--- config.mk ---
export PLATFORM = asap7
export DESIGN_NAME = control_unit
export DESIGN_NICKNAME = d
export VERILOG_FILES = /design/src/rtl/control_unit.sv
export SDC_FILE = /design/constraint.sdc
export NUM_CORES = 1
export LEC_CHECK = 0
export CORE_ASPECT_RATIO = 1.5
export CORE_UTILIZATION = 35
export CORNER = WC
export CTS_CLUSTER_DIAMETER = 40
export CTS_CLUSTER_SIZE = 40
export DETAILED_ROUTE_END_ITERATION = 16
export DONT_BUFFER_PORTS = 1
export PLACE_DENSITY = 0.51
export SYNTH_ARGS = -nofsm -noshare
export SYNTH_HDL_FRONTEND = slang
export SYNTH_SLANG_ARGS = --single-unit
--- constraint.sdc ---
# times in ps, capacitances in fF
create_clock -name clk -period 710 [get_ports clk]
set_input_delay 71 -clock clk [delete_from_list [all_inputs] [get_ports clk]]
set_output_delay 71 -clock clk [all_outputs]
set_load 0.5 [all_outputs]
--- src/rtl/control_unit.sv ---
// control_unit: two-state (RUN/HALT) instruction decoder and sequencer for a
// 16-bit datapath. Outputs are decoded combinationally; flags, illegal and icount are registered.
`default_nettype none

module control_unit #(
    parameter int CNT_W = 16
) (
    input  logic             clk,
    input  logic             reset,
    input  logic [5:0]       opcode,
    input  logic             zero,
    input  logic             carry,
    input  logic             go,
    output logic             s_skip,
    output logic             s_inc,
    output logic             s_inm,
    output logic             we,
    output logic [2:0]       ALUOp,
    output logic             halted,
    output logic             flag_z,
    output logic             flag_c,
    output logic             illegal,
    output logic [CNT_W-1:0] icount
);

    typedef enum logic [0:0] {
        RUN  = 1'b0,
        HALT = 1'b1
    } state_t;

    state_t           state_q;
    logic             flag_z_q;
    logic             flag_c_q;
    logic             illegal_q;
    logic [CNT_W-1:0] icount_q;
    logic [CNT_W-1:0] icount_d;

    logic             dec_alu;
    logic             dec_halt;
    logic             dec_illegal;

    always_comb begin
        we          = 1'b0;
        s_inm       = 1'b0;
        s_skip      = 1'b0;
        s_inc       = 1'b1;
        ALUOp       = 3'b000;
        dec_alu     = 1'b0;
        dec_halt    = 1'b0;
        dec_illegal = 1'b0;
        if (!reset) begin
            s_inc = 1'b1;
        end else if (state_q == HALT) begin
            s_inc = go;
        end else begin
            casez (opcode)
                6'b0?????: begin
                    dec_alu = 1'b1;
                    we      = 1'b1;
                    ALUOp   = opcode[4:2];
                end
                6'b1000??: begin
                    we    = 1'b1;
                    s_inm = 1'b1;
                end
                6'b110000: s_inc = 1'b0;
                6'b110001: s_inc = ~flag_z_q;
                6'b110010: s_inc = flag_z_q;
                6'b110011: s_inc = ~flag_c_q;
                6'b110100: s_inc = flag_c_q;
                6'b111000: s_skip = flag_z_q;
                6'b111001: s_skip = flag_c_q;
                6'b111110: s_inc = 1'b1;
                6'b111100: begin
                    s_inc    = 1'b0;
                    dec_halt = 1'b1;
                end
                default:   dec_illegal = 1'b1;
            endcase
        end
    end

    // Saturating retired-instruction count; only advances while running.
    assign icount_d = (&icount_q) ? icount_q : icount_q + {{(CNT_W-1){1'b0}}, 1'b1};

    always_ff @(posedge clk or negedge reset) begin
        if (!reset) begin
            state_q   <= RUN;
            flag_z_q  <= 1'b0;
            flag_c_q  <= 1'b0;
            illegal_q <= 1'b0;
            icount_q  <= '0;
        end else if (state_q == RUN) begin
            icount_q <= icount_d;
            if (dec_halt) begin
                state_q <= HALT;
            end
            if (dec_alu) begin
                flag_z_q <= zero;
                flag_c_q <= carry;
            end
            if (dec_illegal) begin
                illegal_q <= 1'b1;
            end
        end else if (go) begin
            state_q <= RUN;
        end
    end

    assign halted  = (state_q == HALT);
    assign flag_z  = flag_z_q;
    assign flag_c  = flag_c_q;
    assign illegal = illegal_q;
    assign icount  = icount_q;

endmodule

`default_nettype wire

==> metrics.md, run 1 <==
| Metric | Value |
|---|---|
| Status | finished, final reports clean |
| Crit path required time | 639 ps |
| PwrDens | ~3500 nW/um2 |
| DR vias | 1,228 |
| Clock sinks | 20 |
| Final Cycle Share | 67.1% |
| M4 usage | under 10% |
| Top post-synthesis cells by area | DFFASRHQNx1, INVx1, NOR2x1 |
| CP endpoint kind | output pin |
| H-tree levels | 1 |
| Most common cell after layout, fill and taps aside | INVx1 |
| Main flop type after synthesis | DFFASRHQNx1 |
| Routed Wire Length | 353 um |
| Max-slew violation count | 0 |
| Max Cap Viol | 0 |
| Nets | between 150 and 200 |
| M2 WL | ~120 um |
| Post-CTS Resized | 0 |
| Setup crit start kind | flip-flop |
| Peak supply drop | roughly 2 mV |
| Die W | between 7 and 8 um |
| Ys async rst share | between 90% and 100% |
| DRT Pass-1 Iters | 2 |
| Layout area overhead | 17.5% |
| Sequential share of the synthesized area | between 40% and 50% |
| IO buf count | 0 |
| Clk Latency, worst-skew pair | approximately 67 ps |
| Total CTS buffers | 3 |
| Post-route worst setup slack | between 200 and 250 ps |
| Clock-pin slew on the worst setup and hold paths | 50 ps |
| Inst Count DP | between 200 and 250 |
| Core footprint | between 40 and 50 um2 |
| Number of global-route vias before repair | between 1,000 and 1,500 |
| CTS Hold Bufs | 4 |
| Synth top area share | a little over two fifths |
| Die Ht | between 10 and 15 um |
| #FFs+latches synth | 20 |
| Share of cells above drive strength 1 | about a quarter |
| Period minus WS final | 476 ps |
| Average cell area after synthesis | about 0.14 um2 |
| Worst-path cell chain | NAND2x1 -> OR2x2 -> OR4x1 -> INVx1 |
| Yosys warning count | 1 |
| Post-synth top area cell | DFFASRHQNx1 |
| Setup TNS | 0 ps |
| Leakage | between 150 and 200 nW |
| Ant diodes | 0 |
| Global Route Usage Sum | 5.38% |
| Max clock buf depth | 2 |
| DRT antenna net count | 0 |
| Hpwl dp | roughly 280 um |
| DRC viols | 0 |
| Critical path type | reg2out |
| Final setup fails | 0 |
| Post-Syn Area | ~18 um2 |
| Site row count | 31 |
| RSZ-0062 raised after global routing | false |
| Post-synthesis cell count | between 100 and 150 |
| Fmax | ~2100 MHz |
| Crit-path leading delay family | simple AND/OR/NAND/NOR gates |
| Root cell of the clock tree | BUFx2 |
| Slowest stage delay, CP | ~140 ps |
| # fillers | 245 |
| Multi-input logic area | around 8.6 um2 |
| Crit-path slowest cell | DFFASRHQNx1 |
| Total grt overflow | 0 |
| Routability Congestion | between 0.5 and 0.6 |
| Crit-path max FO | 8 |
| WP data arrival | about 410 ps |
| CP Buf/Inv Count | 1 |
| First-pass GRT wire length | around 560 um |
| Post-CTS Setup Inserts | 0 |
| Busiest grt layer | M3 |
| Initial DRC Count | 9 |
| Relative slew slack | between 50% and 60% |
| Initial Util | 36.8% |
| Vias per inst | about 5.7 |
| Clock skew | slightly above 6 ps |
| M2 GRT Util | under 10% |
| Most frequent cells in the layout | INVx1, DFFASRHQNx1, TIEHIx1, NOR2x1, OA21x2 |
| Worst-margin pin slew | 136 ps |
| Hold Path Class | in2reg |
| Pre-CTS setup slack | roughly 290 ps |
| # IOs | 38 |
| M3 usage | between 10 and 15% |
| FF+latch area | 7.58 um2 |
| Post-Layout Cell Count | about 220 |
| CTS tree | done |
| Synth unique cells | 28 |
| Routed WL per cell | between 1.5 and 2 um |
| Largest net degree at the start of global routing | 21 |
| WL M4 | around 38 um |
| WL M3 | approximately 180 um |
| Die area | between 80 and 90 um2 |
| Fin. Hold Viols | 0 |
## final cells by class
class | instances | area share [%]
tap | 62 | 8.74
clock buffer | 3 | 1.06
tie | 20 | 4.23
sequential | 20 | 36.6
multi-input combinational | 79 | 41.6
inverter | 28 | 5.99
timing repair buffer | 5 | 1.76
## registers in the layout (all words and copies together) (netlist names)
signal,cells
halted,1
icount,16
flag_c,1
flag_z,1
illegal,1
## path summary, 6_finish.rpt
path	start	slack (ps)	depth (start not counted)	end
hold reg to reg	illegal	82	1	illegal
hold / removal	opcode[1]	12	2	halted
setup / recovery	halted	234	4	s_inm
min in group asynchronous	reset	13	1	icount[11]
setup reg to reg	icount[0]	283	4	icount[15]
max in group asynchronous	reset	659	1	icount[0]
## through the flow
step	cell area [um2]	utilization, %	hold slack [ps]	total power [mW]
5_1_grt	20.7	43.2	7.30	0.0752
4_1_cts	20.6	43.0	3.32	0.0726
6_report	20.7	43.2	12.2	0.0719
3_5_place_dp	20.1	42.0	43.4	0.0610
3_3_place_gp	20.1	42.0	43.4	0.0605
2_1_floorplan	18.4	-	42.8	0.0572
## cell families (layout without fill, tap and decap cells)
family	after synthesis	after routing	share of synthesized area, %
AOI/OAI and AO/OA	23	23	14.7
xor gates and xnor gates	9	9	8.44
DFF	20	20	43.0
buffers and inverters	30	36	7.86
other	1	20	0.248
and+or+nand+nor	47	47	25.7
## power breakdown
part | switching, mW | internal [mW]
clock network | 0.00743 | 0.00343
registers | 0.00723 | 0.0288
logic | 0.0118 | 0.0130
total | 0.0264 | 0.0453
## cell usage after synthesis, drive strengths merged (3+ instances only)
cell,instances
INV,28
DFFASRHQN,20
NOR2,13
OA21,10
XNOR2,9
OR4,8
AND2,4
AND3,4
AO21,4
OR2,4
OR3,4
OR5,4
NAND2,3
## metal layers
metal	share of wire, %	up-vias
M1	-	456
M2	34	685
M3	51	71
M4	11	16
M5	3.7	0
M6	0	0
M7	0	-
Note: power is estimated with default switching activity, not from simulation.
==> run 2, diff against run 1 <==
Settings changed: ABC_AREA set to 1, PLACE_DENSITY 0.51 to 0.53.
Clock period 710 ps to 389 ps, I/O delays scaled along.
==> run 2 against run 1 <==
Compared with the run above:
- cell count is 32% higher
- sequential share of layout area is 9.1 points lower
- sequential power is 67% higher
- synthesized area is 23% higher
- register-to-register slack worse by 280 ps
- synthesized cell count is 22% higher
- non-clock buffer count is 34 higher
- die area is 18% higher
- count of clock-buffer cells in the layout stayed put
- clock skew is 0.14 ps higher
- first-iteration DRC count is 22% higher
- critical endpoint is now icount[8]
- largest cell class unchanged
- highest routed layer unchanged
==> metrics.md, run 2 <==
| Metric | Value |
|---|---|
| Nets | 229 |
| Largest net degree at the start of global routing | 21 |
| Period minus WS final | 383 ps |
| Worst-margin pin slew | roughly 150 ps |
| Total CTS buffers | 3 |
| Yosys warning count | 1 |
| DRT antenna net count | 0 |
| Crit-path slowest cell | DFFASRHQNx1 |
| Critical path type | reg2reg |
| Sequential share of the synthesized area | between 30% and 40% |
| DRT Pass-1 Iters | 3 |
| Main flop type after synthesis | DFFASRHQNx1 |
| Die W | around 8.4 um |
| Layout area overhead | 26.8% |
| # fillers | 313 |
| Core footprint | around 60 um2 |
| M4 usage | around 2.7% |
| RSZ-0062 raised after global routing | true |
| Pre-CTS setup slack | -3.30 ps |
| Average cell area after synthesis | roughly 0.14 um2 |
| Fin. Hold Viols | 0 |
| Root cell of the clock tree | BUFx2 |
| WL M3 | ~230 um |
| #FFs+latches synth | 20 |
| Routed Wire Length | between 400 and 500 um |
| Final setup fails | 0 |
| DRC viols | 0 |
| First-pass GRT wire length | about 690 um |
| Relative slew slack | approximately 54% |
| WHS | around 2.1 ps |
| Site row count | 35 |
| M2 WL | about 140 um |
| Clock sinks | 20 |
| Ys async rst share | 100% |
| Inst Count DP | 266 |
| Hold Path Class | in2async |
| Leakage | ~300 nW |
| Sequential power share | between 30% and 40% |
| Most frequent cells in the layout | BUFx2, INVx1, DFFASRHQNx1, TIEHIx1, OAI21x1 |
| Die Ht | 11.6 um |
| Crit-path max FO | 4 |
| Die area | roughly 98 um2 |
| Combinational share of power | 49.7% |
| M2 GRT Util | 9.89% |
| Setup crit start kind | flip-flop |
| Post-route worst setup slack | roughly 5.5 ps |
| WP data arrival | 427 ps |
| Clock-pin slew on the worst setup and hold paths | 53 ps |
| Top post-synthesis cells by area | DFFASRHQNx1, OAI21x1, NAND2x2 |
| Slowest stage delay, CP | roughly 130 ps |
| Post-synth top area cell | DFFASRHQNx1 |
| Crit path required time | 433 ps |
| Count leader, synth | INVx1 |
| Util after Layout | roughly 46% |
| Share of cells above drive strength 1 | approximately 43% |
| Power share of the clock group | about 13% |
| Clock skew | a little over 6 ps |
| DR vias | 1,516 |
| Busiest grt layer | M3 |
| Most common cell after layout, fill and taps aside | BUFx2 |
| Routability Congestion | between 0.5 and 0.6 |
| Worst r2r path cells | 8 |
| Post-synthesis cell count | 159 |
| H-tree levels | 1 |
| Max-slew violation count | 0 |
| Crit-path leading delay family | flip-flops |
| Max reg flops | 16 |
| CP endpoint kind | flip-flop |
| Synth unique cells | 29 |
| Total grt overflow | 0 |
| P_int | ~0.097 mW |
| Max Cap Viol | 0 |
| CP Buf/Inv Count | 3 |
| Net Sw Frac | about 40% |
| # IOs | 38 |
| Number of global-route vias before repair | between 1,500 and 2,000 |
| Hpwl dp | 338 um |
| IO buf count | 0 |
| WL M4 | about 47 um |
| M3 usage | between 10% and 20% |
| Ant diodes | 0 |
| Most instantiated cells after synthesis | INVx1, DFFASRHQNx1, OAI21x1 |
| Initial DRC Count | 11 |
| Clk Latency, worst-skew pair | 69 ps |
| Post-Syn Area | roughly 22 um2 |
| Peak supply drop | 1.82 mV |
| Crit. path cell count | 8 |
| Post-Layout Cell Count | approximately 290 |
| CTS tree | done |
| Final Cycle Share | a little over nine tenths |
| Initial Util | 36.1% |
| Vias per inst | approximately 5.3 |
| Routed WL per cell | approximately 1.5 um |
| PwrDens | a little under 6000 nW/um2 |
| Switch Pwr | roughly 0.064 mW |
| Fmax | around 2600 MHz |
| Synth top area share | a little over a third |
| Global Route Usage Sum | 5.65% |
| Worst-path cell chain | INVx8 -> NAND2x2 -> BUFx2 -> NOR3x1 -> NAND3x1 -> INVx1 -> OAI21x1 -> NAND2x1 |
| Max clock buf depth | 2 |
| Status | finished, final reports clean |
-- run 2: metrics by stage --
stage | setup TNS (ps) | area (um2) | power, mW
CTS | -0.795 | 27.0 | 0.162
global placement | 0 | 25.7 | 0.136
floorplan | -205 | 22.6 | 0.122
detailed placement | -3.30 | 25.7 | 0.138
global route | -46.1 | 27.6 | 0.169
finish | 0 | 27.6 | 0.161
-- run 2: cell type report --
cell class / count / area (um2) / share of cell area (%)
Multi-Input combinational cell: 103 / 12.1 / 44.0
Sequential cell: 20 / 7.58 / 27.5
Timing Repair Buffer: 39 / 3.09 / 11.2
Tap cell: 70 / 2.04 / 7.41
Inverter: 31 / 1.62 / 5.87
Tie cell: 20 / 0.875 / 3.17
Clock buffer: 3 / 0.219 / 0.794
-- run 2: metal layers --
layer | up-vias | part of all wire (%)
M7 | - | 0
M6 | 0 | 0
M5 | 0 | 3.9
M4 | 17 | 11
M3 | 87 | 52
M2 | 818 | 33
M1 | 594 | -
-- run 2: worst paths after layout --
| check | startpoint | to | slack (ps) |
|---|---|---|---|
| worst max register to register | icount[2] | icount[8] | 6 |
| worst min register to register | icount[15] | icount[15] | 80 |
| min in group clk | carry | flag_c | 10 |
| worst min-delay path | reset | icount[8] | 2 |
| max in group asynchronous | reset | icount[1] | 344 |
| worst max-delay path | icount[2] | icount[8] | 6 |
-- run 2: logic make-up after synthesis --
group / share of synthesized area, %
DFF: 34.9
AOI/OAI and AO/OA: 14.6
and+or+nand+nor: 32.3
xor gates and xnor gates: 8.12
buffers and inverters: 9.87
other: 0.201
-- run 2: worst reg2reg max path: cells and delay by family (launching register included) --
family                 cells  stage delay [ps]
AND/OR/NAND/NOR            4              118
buffers and inverters      3               88
flip-flops                 1              135
AO/OA/AOI/OAI              1               18
-- run 2: power groups by stage --
stage / Clock [mW] / Combinational [mW] / Sequential (mW)
final: 0.0206 / 0.0800 / 0.0604
after global routing: 0.0226 / 0.0847 / 0.0613
after CTS: 0.0216 / 0.0798 / 0.0606
after detailed placement: 0 / 0.0757 / 0.0621
after global placement: 0 / 0.0744 / 0.0617
after floorplan: 0 / 0.0571 / 0.0651
-- run 2: repair_timing --
item | CTS | global route
hold endpoints to repair | 24 | 0
hold buffers | 10 | 0
pin swaps | 2 | 9
setup buffers | 4 | 2
setup endpoints to repair | 8 | 13
gates cloned | 0 | 1
gates resized for setup | 1 | 8
==> run 3, diff against run 2 <==
Settings changed: REMOVE_ABC_BUFFERS set to 1.
==> run 3 against run 2 <==
Compared with the run above:
- register-to-register slack better by 7 ps
- hold slack improved by 1.1 ps
- clock skew up 0.28 ps
- setup slack improved by 6.6 ps
- first-iteration DRC count is 36% lower
- utilization fell by 0.34 points
- non-clock buffer count did not move
- critical endpoint is now icount[0]
- largest cell class unchanged
- fmax increased by 1.8%
- routed wire length is 1.8% lower
- die area stayed put
- clock power hardly changed
==> metrics.md, run 3 (synthesized netlist as in run 2, its figures left out) <==
| Metric | Value |
|---|---|
| Vias per inst | 5.19 |
| CP Buf/Inv Count | 2 |
| Clk Latency, worst-skew pair | 69 ps |
| WL M4 | 45 um |
| Total grt overflow | 0 |
| Final setup fails | 0 |
| Clock-pin slew on the worst setup and hold paths | around 54 ps |
| Routability Congestion | between 0.5 and 0.6 |
| Number of global-route vias before repair | 1,508 |
| WP data arrival | between 400 and 500 ps |
| Max clock buf depth | 2 |
| Fmax | 2650 MHz |
| DRT antenna net count | 0 |
| Max Cap Viol | 0 |
| Period minus WS final | between 300 and 400 ps |
| Peak supply drop | between 2 and 2.5 mV |
| Total CTS buffers | 3 |
| Power share of the clock group | between 10% and 20% |
| Worst-path cell chain | INVx8 -> NAND2x2 -> NOR2x2 -> NAND3x2 -> OAI21x1 -> BUFx2 -> XOR2x2 |
| Max-slew violation count | 0 |
| M2 WL | roughly 130 um |
| Initial Util | between 30% and 40% |
| Worst r2r path cells | 7 |
| Largest net degree at the start of global routing | 21 |
| Crit-path max FO | 5 |
| Reg2Reg Setup Slack | between 10 and 15 ps |
| CP endpoint kind | flip-flop |
| Leakage | ~290 nW |
| Post-DP Area | around 26 um2 |
| Crit path required time | about 440 ps |
| Setup TNS | 0 ps |
| Final Cycle Share | approximately 97% |
| Combinational share of power | 50.4% |
| Crit-path leading delay family | flip-flops |
| Worst-margin pin slew | 141 ps |
| Post-layout instance area | ~27 um2 |
| Root cell of the clock tree | BUFx2 |
| Switch Pwr | 0.0639 mW |
| First-pass GRT wire length | between 600 and 700 um |
| Net Sw Frac | between 30% and 40% |
| IO buf count | 0 |
| Die W | ~8.4 um |
| Sequential power share | a little under two fifths |
| Die area | about 98 um2 |
| Routed Wire Length | between 400 and 500 um |
| Hpwl dp | ~340 um |
| Routed WL per cell | between 1 and 1.5 um |
| Relative slew slack | a little under three fifths |
| Most common cell after layout, fill and taps aside | BUFx2 |
| Slowest stage delay, CP | roughly 130 ps |
| Layout area overhead | 25.9% |
| Global Route Usage Sum | between 5 and 6% |
| Fin. Hold Viols | 0 |
| P_int | 0.0991 mW |
| Nets | between 200 and 250 |
| # IOs | 38 |
| RSZ-0062 raised after global routing | true |
| Crit. path cell count | 7 |
| H-tree levels | 1 |
| Ant diodes | 0 |
| Status | finished, final reports clean |
| Clock sinks | 20 |
| PwrDens | 5970 nW/um2 |
| Worst Setup EP | icount[0] |
| Critical path origin | icount[2] |
| Most frequent cells in the layout | BUFx2, INVx1, DFFASRHQNx1, TIEHIx1, OAI21x1 |
| Die Ht | roughly 12 um |
| Critical path type | reg2reg |
| DRC viols | 0 |
| Core footprint | 60.2 um2 |
| WL M3 | about 240 um |
| Share of cells above drive strength 1 | a little over two fifths |
| Hold Path Class | in2async |
| R2r startpoint | icount[2] |
| Crit-path slowest cell | DFFASRHQNx1 |
| DR vias | between 1,000 and 1,500 |
| Site row count | 35 |
| R2R Path End | icount[0] |
| DRT Pass-1 Iters | 3 |
| Clock skew | about 6.5 ps |
| Setup crit start kind | flip-flop |
| CTS tree | done |
| Initial DRC Count | 7 |
| Max reg flops | 16 |
## run 3: final cells by class
cell class | count | area [um2]
repair buffers | 39 | 3.00
clock buffers | 3 | 0.219
tie cells | 20 | 0.875
inverters | 31 | 1.62
fillers | 336 | 32.9
multi-input cells | 103 | 12.0
flip-flops and latches | 20 | 7.58
well taps | 70 | 2.04
## run 3: what timing repair did
action / 4_1_cts / 5_1_grt
gates resized for setup: 0 / 4
pin swaps: 0 / 6
hold buffers: 10 / 0
cloned: 0 / 1
hold endpoints to repair: 24 / 0
endpoints found under the setup margin: 2 / 8
setup buffers: 2 / 5
## run 3: worst min-delay path by stage
stage                     start          to  slack, ps  depth (start not counted)
after floorplan           reset      flag_c         11                          0
after global placement    reset  icount[10]         11                          0
after detailed placement  reset  icount[11]         11                          0
after CTS                 reset  icount[11]          5                          2
after global routing      reset  icount[11]          3                          2
final                     reset  icount[12]          3                          2
## run 3: worst reg2reg max path, stage delays in order, from the launching register on
cell and delay [ps]:
DFFASRHQNx1 128, INVx8 23, NAND2x2 27, NOR2x2 29, NAND3x2 24, OAI21x1 36, BUFx2 42, XOR2x2 48
## run 3: routing by layer
layer  up-vias  track usage [%]  share of wire, %
M1         594                -                 -
M2         793             9.66                30
M3          81             13.0                56
M4          15             2.79                11
M5           0             1.51               3.3
M6           0                0                 0
M7           -                0                 0
## run 3: per-stage QoR
stage          hold slack (ps)  setup WS (ps)  power, mW  instances  utilization, %
2_1_floorplan             10.7           -190      0.122        174               -
3_3_place_gp              11.3           8.78      0.136        265            42.7
3_5_place_dp              11.4           6.80      0.138        265            42.7
4_1_cts                   4.65           1.16      0.160        280            44.5
5_1_grt                   3.37          -3.92      0.171        286            45.4
6_report                  3.14           12.1      0.163        286            45.4
## run 3: power by group through the flow
stage,clock (mW),combinational [mW],sequential (mW)
2_1_floorplan,0,0.0569,0.0651
3_3_place_gp,0,0.0743,0.0619
3_5_place_dp,0,0.0755,0.0621
4_1_cts,0.0214,0.0780,0.0609
5_1_grt,0.0228,0.0869,0.0614
6_report,0.0206,0.0822,0.0605
